The PDK used here is IHP SG13G2 with a modified .lib file: the timing, capacitance and power values were changed, while the .lef, .gds and wire RC files are unchanged. All results below are for the modified .lib, and differ from what the original PDK gives.

`config.mk`:
```
export PLATFORM = ihp-sg13g2
export DESIGN_NAME = bcd_ex3_seq_ctrl_flat
export DESIGN_NICKNAME = d
export VERILOG_FILES = /design/src/rtl/bcd_ex3_seq_ctrl_pkg.sv /design/src/rtl/bcd_ex3_seq_ctrl_if.sv /design/src/rtl/bcd_ex3_seq_ctrl_digit.sv /design/src/rtl/bcd_ex3_seq_ctrl.sv /design/src/flat_wrapper.sv
export SDC_FILE = /design/constraint.sdc
export NUM_CORES = 1
export LEC_CHECK = 0
export ABC_AREA = 1
export ABC_CLOCK_PERIOD_IN_PS = 1500
export BUFFER_PORTS_ARGS = -buffer_cell sg13g2_buf_4
export CORE_AREA = 24 24 105 108
export CTS_CLUSTER_SIZE = 4
export DETAILED_ROUTE_END_ITERATION = 10
export DIE_AREA = 0 0 129 132
export GPL_TIMING_DRIVEN = 0
export LIB_FILES = /design/modified/sg13g2_stdcell_typ_1p20V_25C.lib
export PLACE_DENSITY = 0.84
export SLEW_MARGIN = 25
export SYNTH_ARGS = -nofsm -noshare
export SYNTH_HDL_FRONTEND = slang
export SYNTH_HIERARCHICAL = 1
export SYNTH_SLANG_ARGS = --single-unit
export TNS_END_PERCENT = 30
```
`constraint.sdc`:
```
create_clock -name clk -period 1.5 [get_ports clk]
set_input_delay 0.225 -clock clk [delete_from_list [all_inputs] [get_ports clk]]
set_output_delay 0.225 -clock clk [all_outputs]
set_load 0.005 [all_outputs]
```
`src/rtl/bcd_ex3_seq_ctrl_pkg.sv`:
```
// bcd_ex3_pkg: shared FSM state type and BCD/excess-3 constants for the sequencer.
package bcd_ex3_pkg;
    typedef enum logic [1:0] {IDLE, CONV, DONE} state_t;
    localparam logic [3:0] BCD_MAX     = 4'd9;
    localparam logic [3:0] EX3_OFFSET  = 4'd3;
    localparam logic [3:0] EX3_INVALID = 4'h0;
endpackage

```
`src/rtl/bcd_ex3_seq_ctrl_if.sv`:
```
// bcd_ex3_seq_ctrl_if: producer/consumer handshake bundle; master = environment, slave = sequencer.
interface bcd_ex3_seq_ctrl_if #(parameter int NDIG = 4);
    logic                in_valid;
    logic                in_ready;
    logic [4*NDIG-1:0]   in_bcd;
    logic                out_valid;
    logic                out_ready;
    logic [4*NDIG-1:0]   out_ex3;
    logic                out_err;
    logic [NDIG-1:0]     out_err_mask;
    logic                busy;
    modport master (output in_valid, in_bcd, out_ready,
                    input  in_ready, out_valid, out_ex3, out_err, out_err_mask, busy);
    modport slave  (input  in_valid, in_bcd, out_ready,
                    output in_ready, out_valid, out_ex3, out_err, out_err_mask, busy);
endinterface

```
`src/rtl/bcd_ex3_seq_ctrl_digit.sv`:
```
// bcd_ex3_digit: combinational single-digit BCD to excess-3 converter with invalid flag.
module bcd_ex3_digit
    import bcd_ex3_pkg::*;
(
    input  logic [3:0] d,
    output logic [3:0] ex3,
    output logic       invalid
);
    assign invalid = d > BCD_MAX;
    assign ex3     = invalid ? EX3_INVALID : d + EX3_OFFSET;
endmodule

```
`src/rtl/bcd_ex3_seq_ctrl.sv`:
```
// bcd_ex3_seq_ctrl: digit-serial BCD to excess-3 word converter; BCD_EX3_ERRCNT_EN adds a saturating error-word counter.
module bcd_ex3_seq_ctrl
    import bcd_ex3_pkg::*;
#(
    parameter int NDIG = 4
) (
    input  logic                 clk,
    input  logic                 rst,
    bcd_ex3_seq_ctrl_if.slave    bus
`ifdef BCD_EX3_ERRCNT_EN
    ,
    output logic [7:0]           err_count
`endif
);
    localparam int W  = 4 * NDIG;
    localparam int IW = NDIG > 1 ? $clog2(NDIG) : 1;

    state_t          state, state_n;
    logic [IW-1:0]   idx;
    logic [W-1:0]    sh, res, res_n;
    logic [NDIG-1:0] mask, mask_n;
    logic [3:0]      dig_ex3;
    logic            dig_inv;
    logic            accept, deliver, last;

    bcd_ex3_digit u_digit (.d(sh[3:0]), .ex3(dig_ex3), .invalid(dig_inv));

    assign accept  = state == IDLE && bus.in_valid;
    assign deliver = state == DONE && bus.out_ready;
    assign last    = idx == IW'(NDIG - 1);
    // converted digits enter at the top so digit 0 lands in bits [3:0] after NDIG shifts
    assign res_n   = W'({dig_ex3, res} >> 4);
    assign mask_n  = NDIG'({dig_inv, mask} >> 1);

    always_comb begin
        state_n = state;
        state_n = accept                  ? CONV :
                  (state == CONV && last) ? DONE :
                  deliver                 ? IDLE : state;
    end

    always_ff @(posedge clk) begin
        if (rst)
            state <= IDLE;
        else
            state <= state_n;
    end

    always_ff @(posedge clk) begin
        if (rst) begin
            idx  <= '0;
            sh   <= '0;
            res  <= '0;
            mask <= '0;
        end else if (accept) begin
            idx  <= '0;
            sh   <= bus.in_bcd;
            res  <= '0;
            mask <= '0;
        end else if (state == CONV) begin
            idx  <= last ? '0 : idx + IW'(1);
            sh   <= sh >> 4;
            res  <= res_n;
            mask <= mask_n;
        end
    end

    assign bus.in_ready     = state == IDLE;
    assign bus.out_valid    = state == DONE;
    assign bus.busy         = state != IDLE;
    assign bus.out_ex3      = res;
    assign bus.out_err_mask = mask;
    assign bus.out_err      = |mask;

`ifdef BCD_EX3_ERRCNT_EN
    always_ff @(posedge clk) begin
        if (rst)
            err_count <= '0;
        else if (deliver && bus.out_err && err_count != 8'hFF)
            err_count <= err_count + 8'd1;
    end
`endif
endmodule

```
`src/flat_wrapper.sv`:
```
// flat-port wrapper written by rule: the top's interface ports become plain ports
module bcd_ex3_seq_ctrl_flat import bcd_ex3_pkg::*;
#(
    parameter int NDIG = 4
)
  (clk, rst, bus_in_valid, bus_in_bcd, bus_out_ready, bus_in_ready, bus_out_valid, bus_out_ex3, bus_out_err, bus_out_err_mask, bus_busy);
  bcd_ex3_seq_ctrl_if #(.NDIG(NDIG)) bus_i ();
  input  logic clk;
  input  logic rst;
  input wire logic [$bits(bus_i.in_valid)-1:0] bus_in_valid;
  input wire logic [$bits(bus_i.in_bcd)-1:0] bus_in_bcd;
  input wire logic [$bits(bus_i.out_ready)-1:0] bus_out_ready;
  output wire logic [$bits(bus_i.in_ready)-1:0] bus_in_ready;
  output wire logic [$bits(bus_i.out_valid)-1:0] bus_out_valid;
  output wire logic [$bits(bus_i.out_ex3)-1:0] bus_out_ex3;
  output wire logic [$bits(bus_i.out_err)-1:0] bus_out_err;
  output wire logic [$bits(bus_i.out_err_mask)-1:0] bus_out_err_mask;
  output wire logic [$bits(bus_i.busy)-1:0] bus_busy;
  assign bus_i.in_valid = bus_in_valid;
  assign bus_i.in_bcd = bus_in_bcd;
  assign bus_i.out_ready = bus_out_ready;
  assign bus_in_ready = bus_i.in_ready;
  assign bus_out_valid = bus_i.out_valid;
  assign bus_out_ex3 = bus_i.out_ex3;
  assign bus_out_err = bus_i.out_err;
  assign bus_out_err_mask = bus_i.out_err_mask;
  assign bus_busy = bus_i.busy;
  bcd_ex3_seq_ctrl #(.NDIG(NDIG)) u_core (.clk(clk), .rst(rst), .bus(bus_i));
endmodule
```
`ihp-sg13g2_excerpts/config.mk`:
```
# Some lines of ihp-sg13g2/config.mk
# The design's config.mk overrides what is set with ?=.
export DONT_USE_CELLS += \
sg13g2_lgcp_1 \
sg13g2_sighold \
sg13g2_slgcp_1 \
sg13g2_dfrbp_2
export IO_PLACER_V ?= Metal2
export IO_PLACER_H ?= Metal3
export MIN_ROUTING_LAYER    ?= Metal2
export MAX_ROUTING_LAYER    ?= Metal5
```
`ihp-sg13g2_excerpts/tech.lef`:
```
# Some lines of ihp-sg13g2/lef/sg13g2_tech.lef
LAYER Metal1
  TYPE ROUTING ;
  DIRECTION HORIZONTAL ;
  PITCH 0.42 ;
  WIDTH 0.16 ;
END Metal1
LAYER Metal2
  TYPE ROUTING ;
  DIRECTION VERTICAL ;
  PITCH 0.48 ;
  WIDTH 0.20 ;
END Metal2
LAYER Metal3
  TYPE ROUTING ;
  DIRECTION HORIZONTAL ;
  PITCH 0.42 ;
  WIDTH 0.20 ;
END Metal3
LAYER Metal4
  TYPE ROUTING ;
  DIRECTION VERTICAL ;
  PITCH 0.48 ;
  WIDTH 0.20 ;
END Metal4
LAYER Metal5
  TYPE ROUTING ;
  DIRECTION HORIZONTAL ;
  PITCH 0.42 ;
  WIDTH 0.20 ;
END Metal5
# Some lines of ihp-sg13g2/lef/sg13g2_stdcell.lef
SITE CoreSite
  CLASS CORE ;
  SIZE 0.48 BY 3.78 ;
END CoreSite
```
`ihp-sg13g2_excerpts/setRC.tcl`:
```
# Some lines of ihp-sg13g2/setRC.tcl
# kohm/um and pF/um, for estimates until the routed wires are extracted.
set_layer_rc -layer Metal2 -resistance 2.53519E-03 -capacitance 1.69121E-04
set_layer_rc -layer Metal3 -resistance 1.54329E-03 -capacitance 1.82832E-04
set_layer_rc -layer Metal4 -resistance 6.31424E-04 -capacitance 1.66454E-04
set_layer_rc -layer Metal5 -resistance 6.84051E-04 -capacitance 8.57431E-05
set_wire_rc -signal -resistance 2.07259E-03 -capacitance 1.73072E-04
set_wire_rc -clock -resistance 2.48603E-03 -capacitance 1.44812E-04
```
`ihp-sg13g2_excerpts/modified/cells.lib`:
```
/* modified .lib (not the original values) */
/* Excerpt of the modified library that the flow read. Cells: for some kinds of gate, the type with
   the most instances after synthesis (run 1). Some cells of the worst setup path after layout (run
   1) are included. Some of that path's arcs have their delay table, with only the index points near
   the path's slews and loads. Further tables are examples, with their first few index points only.
   Other cells, attributes and tables are omitted. */
/* /design/modified/sg13g2_stdcell_typ_1p20V_25C.lib (modified) */
library (sg13g2_stdcell_typ_1p20V_25C) {
  delay_model : table_lookup;
  capacitive_load_unit (1,pf);
  leakage_power_unit : "1pW";
  time_unit : "1ns";
  voltage_unit : "1V";
  input_threshold_pct_fall : 50;
  input_threshold_pct_rise : 50;
  nom_voltage : 1.2;
  output_threshold_pct_fall : 50;
  output_threshold_pct_rise : 50;
  slew_lower_threshold_pct_fall : 20;
  slew_lower_threshold_pct_rise : 20;
  slew_upper_threshold_pct_fall : 80;
  slew_upper_threshold_pct_rise : 80;
  power_lut_template (POWER_7x7ds1) {
    variable_1 : input_transition_time;
    variable_2 : total_output_net_capacitance;
  }
  lu_table_template (TIMING_DELAY_7x7ds1) {
    variable_1 : input_net_transition;
    variable_2 : total_output_net_capacitance;
  }
  power_lut_template (passive_POWER_7x1ds1) {
    variable_1 : input_transition_time;
  }
  cell (sg13g2_a21oi_1) {
    area : 9.072;
    cell_leakage_power : 103.029;
    pin (Y) {
      direction : "output";
      function : "!((A1*A2)+B1)";
      timing () {
        related_pin : "A1";
        timing_sense : negative_unate;
        timing_type : combinational;
        cell_rise (TIMING_DELAY_7x7ds1) {
          index_1 ("0.0186, 0.0966");
          index_2 ("0.001, 0.0234");
          values ( \
            "0.0272079, 0.103648", \
            "0.0421357, 0.122474" \
          );
        }
      }
      internal_power () {
        related_pin : "B1";
        rise_power (POWER_7x7ds1) {
          index_1 ("0.0186, 0.0966, 0.174");
          index_2 ("0.001, 0.0234");
          values ( \
            "0.00271188, 0.00325296", \
            "0.00264, 0.00295201", \
            "0.00282622, 0.00285944" \
          );
        }
      }
    }
    pin (A1) {
      direction : "input";
      capacitance : 0.00226044;
      rise_capacitance : 0.00223944;
      fall_capacitance : 0.00228144;
    }
    pin (A2) {
      direction : "input";
      capacitance : 0.00228712;
      rise_capacitance : 0.00232187;
      fall_capacitance : 0.00225237;
    }
    pin (B1) {
      direction : "input";
      capacitance : 0.00215872;
      rise_capacitance : 0.0022116;
      fall_capacitance : 0.00210584;
    }
  }
  cell (sg13g2_and2_1) {
    area : 9.072;
    cell_leakage_power : 155.499;
    pin (X) {
      direction : "output";
      function : "(A*B)";
      timing () {
        related_pin : "A";
        timing_sense : positive_unate;
        timing_type : combinational;
        cell_rise (TIMING_DELAY_7x7ds1) {
          index_1 ("0.0186, 0.0966, 0.174");
          index_2 ("0.001, 0.0234");
          values ( \
            "0.0397785, 0.0810492", \
            "0.0590923, 0.100947", \
            "0.0717666, 0.114117" \
          );
        }
      }
    }
    pin (A) {
      direction : "input";
      capacitance : 0.00216118;
      rise_capacitance : 0.00216271;
      fall_capacitance : 0.00215963;
    }
    pin (B) {
      direction : "input";
      capacitance : 0.0021557;
      rise_capacitance : 0.00220107;
      fall_capacitance : 0.00211033;
    }
  }
  cell (sg13g2_buf_4) {
    area : 14.5152;
    cell_leakage_power : 617.358;
    pin (X) {
      direction : "output";
      function : "A";
      timing () {
        related_pin : "A";
        timing_sense : positive_unate;
        timing_type : combinational;
        cell_rise (TIMING_DELAY_7x7ds1) {
          index_1 ("0.0186, 0.0966, 0.174");
          index_2 ("0.001, 0.0936");
          values ( \
            "0.0602333, 0.124501", \
            "0.0956777, 0.160951", \
            "0.120759, 0.188134" \
          );
        }
      }
    }
    pin (A) {
      direction : "input";
      capacitance : 0.003443;
      rise_capacitance : 0.00358906;
      fall_capacitance : 0.00329695;
    }
  }
  cell (sg13g2_dfrbpq_1) {
    area : 48.9888;
    cell_leakage_power : 699.407;
    pin (Q) {
      direction : "output";
      function : "IQ";
      timing () {
        related_pin : "CLK";
        timing_sense : non_unate;
        timing_type : rising_edge;
        cell_rise (TIMING_DELAY_7x7ds1) {
          index_1 ("0.0186, 0.0966, 0.174");
          index_2 ("0.0234, 0.039");
          values ( \
            "0.17946, 0.214546", \
            "0.210359, 0.245539", \
            "0.231053, 0.266224" \
          );
        }
      }
    }
    pin (CLK) {
      direction : "input";
      capacitance : 0.00282507;
      rise_capacitance : 0.00302874;
      fall_capacitance : 0.00258746;
      internal_power () {
        rise_power (passive_POWER_7x1ds1) {
          index_1 ("0.0186, 0.0966, 0.174");
          values ( \
            "0.0145818, 0.0140719, 0.0141067" \
          );
        }
      }
    }
    pin (D) {
      direction : "input";
      capacitance : 0.00144801;
      rise_capacitance : 0.00143772;
      fall_capacitance : 0.00145831;
    }
    pin (RESET_B) {
      direction : "input";
      capacitance : 0.00518839;
      rise_capacitance : 0.00519852;
      fall_capacitance : 0.00517995;
    }
    ff (IQ,IQN) {
      clear : "RESET_B'";
      clocked_on : "CLK";
      next_state : "D";
    }
  }
  cell (sg13g2_inv_1) {
    area : 5.4432;
    cell_leakage_power : 88.8345;
    pin (Y) {
      direction : "output";
      function : "!(A)";
    }
    pin (A) {
      direction : "input";
      capacitance : 0.0025807;
      rise_capacitance : 0.00262728;
      fall_capacitance : 0.00253414;
    }
  }
  cell (sg13g2_inv_2) {
    area : 7.2576;
    pin (Y) {
      direction : "output";
      function : "!(A)";
      timing () {
        related_pin : "A";
        timing_sense : negative_unate;
        timing_type : combinational;
        cell_fall (TIMING_DELAY_7x7ds1) {
          index_1 ("0.0186, 0.0966, 0.174");
          index_2 ("0.001, 0.0468");
          values ( \
            "0.0148804, 0.0616335", \
            "0.0294276, 0.100834", \
            "0.0369475, 0.130023" \
          );
        }
      }
    }
    pin (A) {
      direction : "input";
      capacitance : 0.00510739;
      rise_capacitance : 0.00519876;
      fall_capacitance : 0.00501602;
    }
  }
  cell (sg13g2_nand2_1) {
    area : 7.2576;
    cell_leakage_power : 94.2449;
    pin (Y) {
      direction : "output";
      function : "!(A*B)";
      timing () {
        related_pin : "A";
        timing_sense : negative_unate;
        timing_type : combinational;
        cell_rise (TIMING_DELAY_7x7ds1) {
          index_1 ("0.0186, 0.0966, 0.174");
          index_2 ("0.001, 0.0234, 0.039");
          values ( \
            "0.013858, 0.0529848, 0.0793586", \
            "0.0266604, 0.0790029, 0.106318", \
            "0.0330494, 0.0996179, 0.130195" \
          );
        }
      }
      internal_power () {
        related_pin : "B";
        rise_power (POWER_7x7ds1) {
          index_1 ("0.0186, 0.0966, 0.174");
          index_2 ("0.001, 0.0234");
          values ( \
            "0.00291559, 0.00313611", \
            "0.00268757, 0.00293264", \
            "0.00286146, 0.00284047" \
          );
        }
      }
    }
    pin (A) {
      direction : "input";
      capacitance : 0.0031168;
      rise_capacitance : 0.00316185;
      fall_capacitance : 0.00307176;
    }
    pin (B) {
      direction : "input";
      capacitance : 0.00321637;
      rise_capacitance : 0.00334371;
      fall_capacitance : 0.00308902;
    }
  }
  cell (sg13g2_nor2_1) {
    area : 7.2576;
    pin (Y) {
      direction : "output";
      function : "!(A+B)";
      timing () {
        related_pin : "B";
        timing_sense : negative_unate;
        timing_type : combinational;
        cell_rise (TIMING_DELAY_7x7ds1) {
          index_1 ("0.0966, 0.174");
          index_2 ("0.001, 0.0234");
          values ( \
            "0.0519033, 0.180837", \
            "0.0629, 0.21044" \
          );
        }
      }
    }
    pin (A) {
      direction : "input";
      capacitance : 0.00237173;
      rise_capacitance : 0.0023495;
      fall_capacitance : 0.00239396;
    }
    pin (B) {
      direction : "input";
      capacitance : 0.00227687;
      rise_capacitance : 0.00233436;
      fall_capacitance : 0.00221937;
    }
  }
  cell (sg13g2_nor2_2) {
    area : 10.8864;
    cell_leakage_power : 197.375;
    pin (Y) {
      direction : "output";
      function : "!(A+B)";
    }
    pin (A) {
      direction : "input";
      capacitance : 0.00452659;
      rise_capacitance : 0.00449093;
      fall_capacitance : 0.00456225;
    }
    pin (B) {
      direction : "input";
      capacitance : 0.00437137;
      rise_capacitance : 0.00448587;
      fall_capacitance : 0.00425686;
    }
  }
  cell (sg13g2_or4_1) {
    area : 14.5152;
    cell_leakage_power : 146.449;
    pin (X) {
      direction : "output";
      function : "(A+B+C+D)";
      timing () {
        related_pin : "A";
        timing_sense : positive_unate;
        timing_type : combinational;
        cell_rise (TIMING_DELAY_7x7ds1) {
          index_1 ("0.0186, 0.0966");
          index_2 ("0.001, 0.0234, 0.039");
          values ( \
            "0.0493115, 0.100149, 0.132404", \
            "0.0807599, 0.131486, 0.163752" \
          );
        }
      }
    }
    pin (A) {
      direction : "input";
      capacitance : 0.00251021;
      rise_capacitance : 0.00252299;
      fall_capacitance : 0.00249744;
    }
    pin (B) {
      direction : "input";
      capacitance : 0.00242224;
      rise_capacitance : 0.00245628;
      fall_capacitance : 0.0023882;
    }
    pin (C) {
      direction : "input";
      capacitance : 0.00239046;
      rise_capacitance : 0.00243991;
      fall_capacitance : 0.00234102;
    }
    pin (D) {
      direction : "input";
      capacitance : 0.00231082;
      rise_capacitance : 0.00241197;
      fall_capacitance : 0.00220967;
    }
  }
  cell (sg13g2_tiehi) {
    area : 7.2576;
    cell_leakage_power : 56.3241;
    pin (L_HI) {
      direction : "output";
      function : "1";
    }
  }
}
```
Results with the modified .lib:
# Cells and area after synthesis (run 1), for the excerpt's cell types
# synth_cells_by_type
lib_cell,count,total_area_um2
nand2_1,82,595.1
a21oi_1,46,417.3
dfrbpq_1,40,1959.6
inv_1,9,49.0
buf_4,6,87.1
inv_2,4,29.0
nor2_2,3,32.7
nor2_1,3,21.8
or4_1,1,14.5
and2_1,1,9.1
tiehi,1,7.3
types not in the excerpt (10),42,479.0
all cells,238,3701.4

# Slew, load and delay along the final worst setup path (run 1)
# Extracted parasitics: loads include the wires, and delays are computed at the effective capacitance, not at the whole load.
# layout_path_start
path_type,reg-to-output
launch_clock_arrival_ns,0.1836
# layout_arcs
lib_cell,pins,edge_in_out,wire_delay_in_ns,in_slew_ns,fanout,load_cap_pF,arc_delay_ns,out_arrival_ns
dfrbpq_1,CLK -> Q,rise -> rise,0.0000,0.0377,4,0.0234,0.1868,0.3704
inv_2,A -> Y,rise -> fall,0.0004,0.0819,7,0.0306,0.0696,0.4404
buf_2,A -> X,fall -> fall,0.0001,0.0562,3,0.0141,0.0817,0.5222
buf_1,A -> X,fall -> fall,0.0001,0.0293,8,0.0438,0.1335,0.6558
nor2_1,B -> Y,fall -> rise,0.0017,0.1192,1,0.0063,0.0867,0.7442
buf_4,A -> X,rise -> rise,0.0001,0.0743,1,0.0082,0.0906,0.8349
# layout_capture
arrival_time_ns,0.8350
required_time_ns,1.2750
slack_ns,0.4400

Results with the modified .lib:
==> metrics.md, run 1 <==
| Metric | Value |
|---|---|
| H-tree depth | `3` |
| GR peak layer | `Metal2` |
| CP Launch Type | `register` |
| Crit share post-route | `between 70% and 80%` |
| WL/cell | `22.1 µm` |
| CTS max path bufs | `2` |
| Leading area contributor after synthesis | `dfrbpq_1` |
| Clock power frac | `16.5%` |
| Sequential share of power | `about three quarters` |
| Slew @ Worst Pin | `around 0.18 ns` |
| Metal3 usage | `a little under a tenth` |
| Metal2 Usage GRT | `roughly 17%` |
| Clock sink count | `40` |
| Final hold vios | `0` |
| Fin. max-slew vios | `0` |
| Antenna-violating nets left | `0` |
| P per Cell Area | `between 500 and 600 nW/µm²` |
| Max Fanout on Critical Path | `8` |
| DRT Wirelength | `around 7600 µm` |
| Ys Warns | `5` |
| First-pass GRT wire length | `between 10000 and 15000 µm` |
| Iter 0 DRT Violations | `138` |
| Sw Share | `between 10% and 20%` |
| Clock Skews | `0.00584 ns` |
| Unrepaired setup endpoints after global routing | `no` |
| Sw power | `between 0.3 and 0.4 mW` |
| Root Driver | `buf_4` |
| GRT Residual Overflow | `0` |
| Crit path largest cell delay | `0.19 ns` |
| Max-Cap Viols | `0` |
| CORE AREA | `6400 µm²` |
| Outcome | `completed` |
| CTS tree | `built` |
| Post-Syn Area | `3700 µm²` |
| Commonest cells after routing, fill and taps aside | `nand2_1, buf_4, a21oi_1, dfrbpq_1, tiehi` |
| DP Cell Count | `roughly 330` |
| DR pass1 iterations | `4` |
| VDD IR max | `between 6 and 7 mV` |
| P&R area growth vs syn | `30.8%` |
| Share of cells above drive strength 1 | `a little under a quarter` |
| Vias per Instance | `approximately 5.5` |
| Synth unique cells | `21` |
| Via count | `about 1.9k` |
| Buffers on Ports | `43` |
| Post-CTS Resized | `0` |
| # DRC | `0` |
| HP Class | `in -> reg` |
| Post-Layout Cell Count | `343` |
| Crit path DAT | `0.83 ns` |
| Logic pwr share | `8.8%` |
| N_taps | `0` |
| Die W | `between 100 and 150 µm` |
| Synth Area per Inst | `between 15 and 20 µm²` |
| FILL cells | `slightly above 300` |
| Ant diodes | `0` |
| Final net count | `roughly 370` |
| Pre-CTS WS | `0.495 ns` |
| Final setup viols | `0` |
| Initial antenna violation count | `0` |
| Chip height | `132 µm` |
| Worst-path cell chain | `inv_2, buf_2, buf_1, nor2_1, buf_4` |
| Vias in the first global route | `between 1.5k and 2k` |
| Top cell type's share of synthesized area | `a little over half` |
| Postcts setup bufs | `0` |
| Slowest cell on crit path | `dfrbpq_1` |
| Number of hold buffers added after cts | `0` |
| Commonest non-fill, non-tap cell in the layout | `nand2_1` |
| CTS Buf Count | `9` |
| Ports | `44` |
| Die area | `approximately 17000 µm²` |
| All-Layer GR Usage | `between 6 and 7%` |
| Worst skew pair latency | `about 0.18 ns` |
| Largest net degree at the start of global routing | `9` |
| Initial Utilization | `between 50 and 60%` |
| Post-DP HPWL | `around 6000 µm` |
| Max-fanout violation count | `0` |
| Clk slew on worst S/H paths | `roughly 0.040 ns` |
| Final min period | `1.06 ns` |
| Static Leak | `approximately 150 nW` |
| Synth top area cells | `dfrbpq_1, nand2_1, a21oi_1` |
| Crit Path Category | `reg -> out` |
| Max Fclk | `943 MHz` |
| Final Wtd Congestion | `~0.48` |
| Setup_tns | `0 ns` |
| Crit path required time | `1.27 ns` |
| Worst Setup End Kind | `output pin` |
| Sequential area share after synthesis | `52.9%` |
| Flops & latches, synth | `40` |
| Final worst setup slack | `roughly 0.44 ns` |
| Power Internal | `between 2 and 2.5 mW` |
| Post-Syn Instances | `around 240` |
| # rows | `21` |
| Post-layout util | `about three quarters` |
| Metal4 Track Usage GR | `0%` |
| Slew headroom | `slightly above 90%` |
cells in the mapped netlist, drive strengths merged:
library cell,count
tiehi,1
buf,13
nor2,6
nand3,14
inv,17
nand3b,8
a21o,1
or4,1
nor2b,2
nand2,87
nor3,1
dfrbpq,40
and2,1
a21oi,46
worst max-delay path, delay by kind of cell, from the launching register on:
kind          cells  cell delay [ns]
buf+inv           4             0.37
flops             1             0.19
simple gates      1             0.09
per-layer routing:
metal	routed length, µm	share of wire, %	vias up
Metal1	-	-	974
Metal2	4130	55	855
Metal3	3140	42	56
Metal4	288	3.8	2
Metal5	4	0.053	-
through the flow:
step / area (µm²) / power, mW / hold WS (ns)
6_report: 4840 / 2.66 / 0.139
5_1_grt: 4840 / 2.74 / 0.117
4_1_cts: 4840 / 2.67 / 0.131
3_5_place_dp: 4710 / 2.24 / 0.211
3_3_place_gp: 4610 / 2.22 / 0.207
2_1_floorplan: 3980 / 2.15 / 0.200
final timing paths:
check | start | to | slack, ns | cells past startpoint
setup / recovery | u_core/state[1] | bus_out_valid | 0.44 | 5
hold / removal | rst | u_core/sh[15] | 0.14 | 2
setup reg to reg | u_core/state[1] | u_core/bus.out_ex3[15] | 0.57 | 8
hold reg to reg | u_core/bus.out_ex3[2] | u_core/bus.out_ex3[2] | 0.22 | 2
final cells by class:
| cell class | instances | area, µm² | share of cell area (%) |
|---|---|---|---|
| Clock buffer | 9 | 131 | 2.70 |
| Inverter | 17 | 122 | 2.51 |
| Buffer | 13 | 192 | 3.97 |
| Sequential cell | 40 | 1960 | 40.5 |
| Timing Repair Buffer | 57 | 726 | 15.0 |
| Multi-Input combinational cell | 167 | 1420 | 29.3 |
| Tie cell | 40 | 290 | 6.00 |
kinds of logic (layout without fill, tap and decap cells):
logic type | Yosys count | count (layout) | share of synthesized area, %
AND/OR/NAND/NOR | 120 | 120 | 26.8
buffers and inverters | 30 | 96 | 8.48
AO/OA/AOI/OAI | 47 | 47 | 11.6
other | 1 | 40 | 0.196
flip-flops | 40 | 40 | 52.9
power by group through the flow:
stage / Combinational, mW / Clock [mW] / Sequential (mW)
floorplan: 0.146 / 0 / 2.00
global placement: 0.212 / 0 / 2.01
detailed placement: 0.229 / 0 / 2.01
CTS: 0.230 / 0.450 / 1.99
global route: 0.257 / 0.489 / 1.99
finish: 0.233 / 0.438 / 1.99
sequential cells by signal (all words and copies together), names as in the netlist:
| name | count |
|---|---|
| u_core/bus.out_err_mask | 4 |
| u_core/sh | 16 |
| u_core/idx | 2 |
| u_core/state | 2 |
| u_core/bus.out_ex3 | 16 |
Power figures use the tool's default switching activity.
==> run 2: changes to the inputs <==
- ABC_CLOCK_PERIOD_IN_PS: 1500 -> 1100
- CORE_AREA: 24 24 105 108 -> 24 24 108 111
- DIE_AREA: 0 0 129 132 -> 0 0 132 135
- PLACE_DENSITY: 0.84 -> 0.79
- clock period: 1.5 -> 1.1 ns (I/O delays scaled with it)
Results with the modified .lib:
==> metrics.md, run 2 (synthesized netlist as in run 1, its figures left out) <==
| Metric | Value |
|---|---|
| Sw Share | `13.7% (-0.097 points)` |
| First-pass GRT wire length | `10800 µm (-10%)` |
| Clk slew on worst S/H paths | `0.04 ns (about the same)` |
| Die W | `132 µm (+2.3%)` |
| Post-DP HPWL | `5640 µm (-6.9%)` |
| Final min period | `roughly 0.96 ns` |
| Worst reg2reg endpoint | `u_core/bus.out_err_mask[3]` |
| Slew @ Worst Pin | `0.162 ns (-0.0142 ns)` |
| Via count | `1750 (-7.3%)` |
| H-tree depth | `3 (unchanged)` |
| Sequential share of power | `74.9% (about the same)` |
| DR pass1 iterations | `4 (unchanged)` |
| Clock power frac | `16.6% (about the same)` |
| Antenna-violating nets left | `0 (unchanged)` |
| Post-layout util | `69.3% (-6.3 points)` |
| Max Fclk | `1040 MHz` |
| All-Layer GR Usage | `5.58% (-0.81 points)` |
| Outcome | `completed` |
| DP Cell Count | `334 (unchanged)` |
| GRT Residual Overflow | `0 (unchanged)` |
| Metal3 wire length | `2930 µm (-6.8%)` |
| DRT Wirelength | `6990 µm (-7.7%)` |
| Ports | `44 (unchanged)` |
| Final Wtd Congestion | `0.503 (+3.8%)` |
| Commonest non-fill, non-tap cell in the layout | `nand2_1` |
| Routed wl Metal4 | `167 µm (-42%)` |
| Post-CTS Resized | `0 (unchanged)` |
| P&R area growth vs syn | `30.8% (unchanged)` |
| Commonest cells after routing, fill and taps aside | `nand2_1, buf_4, a21oi_1, dfrbpq_1, tiehi` |
| Die area | `17800 µm² (+4.7%)` |
| Iter 0 DRT Violations | `105 (-24%)` |
| P per Cell Area | `748 nW/µm² (+36%)` |
| Post-Layout Cell Count | `343 (unchanged)` |
| CP Launch Type | `register` |
| Vias in the first global route | `1746 (-3.9%)` |
| Buffers on Ports | `43 (unchanged)` |
| R2r setup slk | `0.20 ns (-0.37 ns)` |
| # rows | `22 (+4.8%)` |
| Crit path largest cell delay | `0.18 ns (about the same)` |
| Power, Total | `3.62 mW (+36%)` |
| WL/cell | `20.4 µm (-7.7%)` |
| Postcts setup bufs | `0 (unchanged)` |
| Worst-path cell chain | `inv_2, buf_2, buf_1, nor2_1, buf_4` |
| Clock sink count | `40 (unchanged)` |
| N_taps | `0 (unchanged)` |
| Clock Skews | `0.00412 ns (-0.00172 ns)` |
| Crit path DAT | `0.80 ns (-0.03 ns)` |
| Hold Path End | `u_core/sh[15]` |
| Slew headroom | `93.5% (+0.57 points)` |
| Final setup viols | `0 (unchanged)` |
| Root Driver | `buf_4` |
| Worst hold stages | `2 (unchanged)` |
| Hold path start | `rst` |
| VDD IR max | `4.85 mV (-29%)` |
| Static Leak | `186 nW (+24%)` |
| R2R depth | `8 (unchanged)` |
| Crit Path Category | `reg -> out` |
| Initial Utilization | `53.0% (-4.8 points)` |
| Sw power | `0.495 mW (+35%)` |
| CTS tree | `built` |
| Max-Cap Viols | `0 (unchanged)` |
| CORE AREA | `6990 µm² (+9.1%)` |
| CTS max path bufs | `2 (unchanged)` |
| Worst skew pair latency | `0.19 ns (about the same)` |
| Slowest cell on crit path | `dfrbpq_1` |
| Fin. max-slew vios | `0 (unchanged)` |
| Vias per Instance | `5.10 (-7.3%)` |
| Crit path required time | `0.94 ns (-0.33 ns)` |
| CTS Buf Count | `9 (unchanged)` |
| Max-fanout violation count | `0 (unchanged)` |
| Setup_tns | `0 ns (unchanged)` |
| # DRC | `0 (unchanged)` |
| Share of cells above drive strength 1 | `23.9% (unchanged)` |
| Unrepaired setup endpoints after global routing | `no` |
| Max Fanout on Critical Path | `8 (unchanged)` |
| Reg2reg start | `u_core/state[1]` |
| Ant diodes | `0 (unchanged)` |
| Final net count | `365 (unchanged)` |
| Logic pwr share | `8.6% (-0.2 points)` |
| Chip height | `135 µm (+2.3%)` |
| HP Class | `in -> reg` |
| DRT Metal2 WL | `3890 µm (-6.0%)` |
| Power Internal | `3.13 mW (+36%)` |
| Initial antenna violation count | `0 (unchanged)` |
| Number of hold buffers added after cts | `0 (unchanged)` |
| Largest net degree at the start of global routing | `9 (unchanged)` |
| Crit share post-route | `between 80% and 90%` |
| Worst Setup End Kind | `output pin` |
| Final hold vios | `0 (unchanged)` |
-- run 2: cell counts in the layout (fill, tap and decap cells not counted) --
No cell type changed its count.
-- run 2: worst max-delay path by stage --
stage / start / to / slack [ns] / cells after the start
after floorplan: u_core/state[0] / u_core/bus.out_err_mask[3] / 0.52 / 7
after global placement: bus_in_valid / u_core/sh[10] / 0.40 / 8
after detailed placement: bus_in_valid / u_core/sh[7] / 0.15 / 10
after CTS: u_core/state[1] / bus_out_valid / 0.14 / 5
after global routing: u_core/state[1] / bus_out_valid / 0.06 / 5
final: u_core/state[1] / bus_out_valid / 0.14 / 5
-- run 2: cell type report --
type	count	area, µm²
inverters	17	122
fillers	358	2140
flip-flops and latches	40	1960
plain buffers	13	192
clock buffers	9	131
tie cells	40	290
repair buffers	57	726
multi-input cells	167	1420
-- run 2: through the flow --
stage               instance area [µm²]  setup WS [ns]  hold slack [ns]
finish                             4840          0.140           0.0775
global route                       4840         0.0590           0.0575
CTS                                4840          0.137           0.0668
detailed placement                 4710          0.146            0.209
global placement                   4610          0.396            0.207
floorplan                          3980          0.519            0.200
-- run 2: power groups by stage --
stage          clock, mW  combinational, mW  sequential (mW)
2_1_floorplan          0              0.199             2.73
3_3_place_gp           0              0.289             2.74
3_5_place_dp           0              0.309             2.74
4_1_cts            0.624              0.311             2.71
5_1_grt            0.683              0.344             2.71
6_report           0.601              0.310             2.71
-- run 2: per-layer routing --
metal   part of all wire (%)  global-route usage, %  vias to the layer above
Metal2                    56                   14.8                      754
Metal5                     0                      0                        -
Metal1                     -                      -                      973
Metal3                    42                   8.35                       23
Metal4                   2.4                      0                        0
-- run 2: critical path: cells and delay by family, from the launching register on --
kind	cells	cell delay, ns
buffers and inverters	4	0.35
DFF	1	0.18
and+or+nand+nor	1	0.07
==> run 3: changes to the inputs <==
- ABC_AREA: 1 -> 0
- CORE_AREA: 24 24 108 111 -> 24 24 106 109
- DIE_AREA: 0 0 132 135 -> 0 0 130 133
- PLACE_DENSITY: 0.79 -> 0.8
- TNS_END_PERCENT: 30 -> 5
Results with the modified .lib:
==> metrics.md, run 3 <==
| Metric | Value |
|---|---|
| Outcome | `completed` |
| Slew headroom | `94.3% (+0.77 points)` |
| H-tree depth | `3 (unchanged)` |
| Largest net degree at the start of global routing | `9 (unchanged)` |
| Most used cell, CP | `buf_2` |
| Slowest cell on crit path | `dfrbpq_1` |
| CTS tree | `built` |
| Power, Total | `3.64 mW (+0.51%)` |
| Ports | `44 (unchanged)` |
| GRT Residual Overflow | `0 (unchanged)` |
| Final net count | `350 (-4.1%)` |
| R2R depth | `9 (+1)` |
| Sequential area share after synthesis | `54.8% (+1.9 points)` |
| Top cell type's share of synthesized area | `54.8% (+1.9 points)` |
| Share of cells above drive strength 1 | `23.2% (-0.74 points)` |
| Die W | `130 µm (-1.5%)` |
| Slew @ Worst Pin | `0.143 ns (-0.0192 ns)` |
| Fin. max-slew vios | `0 (unchanged)` |
| Antenna-violating nets left | `0 (unchanged)` |
| VDD IR max | `6.43 mV (+33%)` |
| WHS | `0.0933 ns (+0.0158 ns)` |
| Iter 0 DRT Violations | `91 (-13%)` |
| Clk slew on worst S/H paths | `0.04 ns (about the same)` |
| Top_reg_cell synth | `dfrbpq_1` |
| Initial antenna violation count | `0 (unchanged)` |
| Post-Layout Cell Count | `328 (-4.4%)` |
| HP Class | `in -> reg` |
| Max Fanout on Critical Path | `8 (unchanged)` |
| N_taps | `0 (unchanged)` |
| CP Launch Type | `register` |
| DR pass1 iterations | `4 (unchanged)` |
| Worst-path cell chain | `buf_4, buf_2, nor2b_2, buf_8, buf_2, buf_8, buf_2, nand2_1, a21oi_1` |
| All-Layer GR Usage | `5.75% (+0.17 points)` |
| Final Cell Area | `4720 µm² (-2.4%)` |
| Worst skew pair latency | `0.18 ns (about the same)` |
| Static Leak | `160 nW (-14%)` |
| Number of hold buffers added after cts | `0 (unchanged)` |
| Chip height | `133 µm (-1.5%)` |
| Synth Area per Inst | `16.1 µm² (+3.6%)` |
| Clock Skews | `0.00222 ns (-0.00190 ns)` |
| Max-fanout violation count | `0 (unchanged)` |
| Via count | `1741 (-0.51%)` |
| Ant diodes | `0 (unchanged)` |
| Synth unique cells | `23 (+9.5%)` |
| DP Cell Count | `318 (-4.8%)` |
| Max-Cap Viols | `0 (unchanged)` |
| Die area | `17300 µm² (-3.0%)` |
| Initial Utilization | `55.2% (+2.2 points)` |
| WP buf/inv | `6 (+2)` |
| Synth top area cells | `dfrbpq_1, nand2_1, a21oi_1` |
| Hold path start | `bus_in_bcd[14]` |
| Most frequent cell after synthesis | `nand2_1` |
| Unrepaired setup endpoints after global routing | `no` |
| Post-Syn Instances | `222 (-6.7%)` |
| Final Wtd Congestion | `0.502 (-0.26%)` |
| CTS max path bufs | `2 (unchanged)` |
| Final min period | `0.985 ns (+0.0245 ns)` |
| Post-DP HPWL | `5440 µm (-3.5%)` |
| Post-Syn Area | `3580 µm² (-3.4%)` |
| Crit share post-route | `89.5% (+2.2 points)` |
| Flops & latches, synth | `40 (unchanged)` |
| Worst hold stages | `3 (+1)` |
| Commonest cells after routing, fill and taps aside | `nand2_1, buf_4, dfrbpq_1, tiehi, a21oi_1` |
| # DRC | `0 (unchanged)` |
| First-pass GRT wire length | `11100 µm (+2.2%)` |
| Vias per Instance | `5.31 (+4.0%)` |
| # rows | `21 (-4.5%)` |
| Hold Path End | `u_core/sh[14]` |
| Leading area contributor after synthesis | `dfrbpq_1` |
| CORE AREA | `6480 µm² (-7.3%)` |
| DRT Wirelength | `6970 µm (-0.26%)` |
| Crit path DAT | `1.07 ns (+0.27 ns)` |
| Worst path top cell family by delay | `buffers and inverters` |
| Max Fclk | `1020 MHz (-2.5%)` |
| R2r setup slk | `0.12 ns (-0.08 ns)` |
| Final setup viols | `0 (unchanged)` |
| DP Area | `4580 µm² (-2.8%)` |
| Final hold vios | `0 (unchanged)` |
| Clock sink count | `40 (unchanged)` |
| Crit Path Category | `reg -> reg` |
| Worst reg2reg endpoint | `u_core/bus.out_ex3[5]` |
| Crit path largest cell delay | `0.15 ns (-0.03 ns)` |
| WL/cell | `21.2 µm (+4.3%)` |
| Buffers on Ports | `42 (-2.3%)` |
| CTS Buf Count | `9 (unchanged)` |
| Reg2reg start | `u_core/state[0]` |
| Synth cell count leaders | `nand2_1, dfrbpq_1, a21oi_1` |
| Crit path required time | `1.19 ns (+0.25 ns)` |
| P&R area growth vs syn | `32.1%` |
| Worst Setup End Kind | `register` |
| Commonest non-fill, non-tap cell in the layout | `nand2_1` |
| Vias in the first global route | `1777 (+1.8%)` |
| Ys Warns | `5 (unchanged)` |
| Root Driver | `buf_4` |
| P per Cell Area | `771 nW/µm² (+3.0%)` |
## run 3: kinds of logic after synthesis
logic type             count (synthesis)  share of synthesized area, %
other                                  1                         0.203
buffers and inverters                 25                          6.34
XOR/XNOR                               2                         0.812
flip-flops                            40                          54.8
AO/OA/AOI/OAI                         50                          14.0
AND/OR/NAND/NOR                      104                          23.8
## run 3: stage by stage
| step | setup slack, ns | utilization [%] | TNS (ns) |
|---|---|---|---|
| 2_1_floorplan | 0.457 | - | 0 |
| 3_3_place_gp | 0.297 | 69.0 | 0 |
| 3_5_place_dp | -0.0615 | 70.7 | -0.369 |
| 4_1_cts | 0.0130 | 72.8 | 0 |
| 5_1_grt | 0.00913 | 72.9 | 0 |
| 6_report | 0.115 | 72.9 | 0 |
## run 3: layout make-up
type                            instances  area, µm²
Multi-Input combinational cell        156       1380
Inverter                               10       54.4
Sequential cell                        40       1960
Timing Repair Buffer                   58        735
Buffer                                 15        172
Clock buffer                            9        131
Fill cell                             325       1750
Tie cell                               40        290
## run 3: layer usage
metal | global-route usage (%) | share of wire, % | wire length, µm
Metal2 | 14.8 | 51 | 3520
Metal3 | 8.93 | 45 | 3170
Metal4 | 0 | 3.8 | 267
Metal5 | 0 | 0.16 | 11
## run 3: report_power, final
group / internal [mW] / total, mW / switching, mW
Sequential: 2.70 / 2.73 / 0.0325
Combinational: 0.162 / 0.312 / 0.150
Clock: 0.285 / 0.596 / 0.311
## run 3: worst reg2reg max path: cells and delay by family, from the launching register on
kind            cells  stage delay, ns
compound gates      1            0.04
flops               1            0.15
simple gates        2            0.17
buf+inv             6            0.53
## run 3: worst max path at each step
| stage | startpoint | end | slack [ns] | depth (start not counted) |
|---|---|---|---|---|
| floorplan | bus_in_valid | u_core/sh[10] | 0.46 | 5 |
| global placement | bus_in_valid | u_core/sh[6] | 0.30 | 6 |
| detailed placement | u_core/state[0] | u_core/bus.out_ex3[5] | -0.06 | 9 |
| CTS | u_core/state[0] | u_core/bus.out_ex3[5] | 0.01 | 9 |
| global route | u_core/state[1] | u_core/bus.out_ex3[12] | 0.009 | 9 |
| finish | u_core/state[0] | u_core/bus.out_ex3[5] | 0.12 | 9 |
## run 3: timing repair
item	in CTS	in global routing
resized for setup	1	4
pin swaps	0	0
endpoints found under the setup margin	8	16
setup buffers	1	0
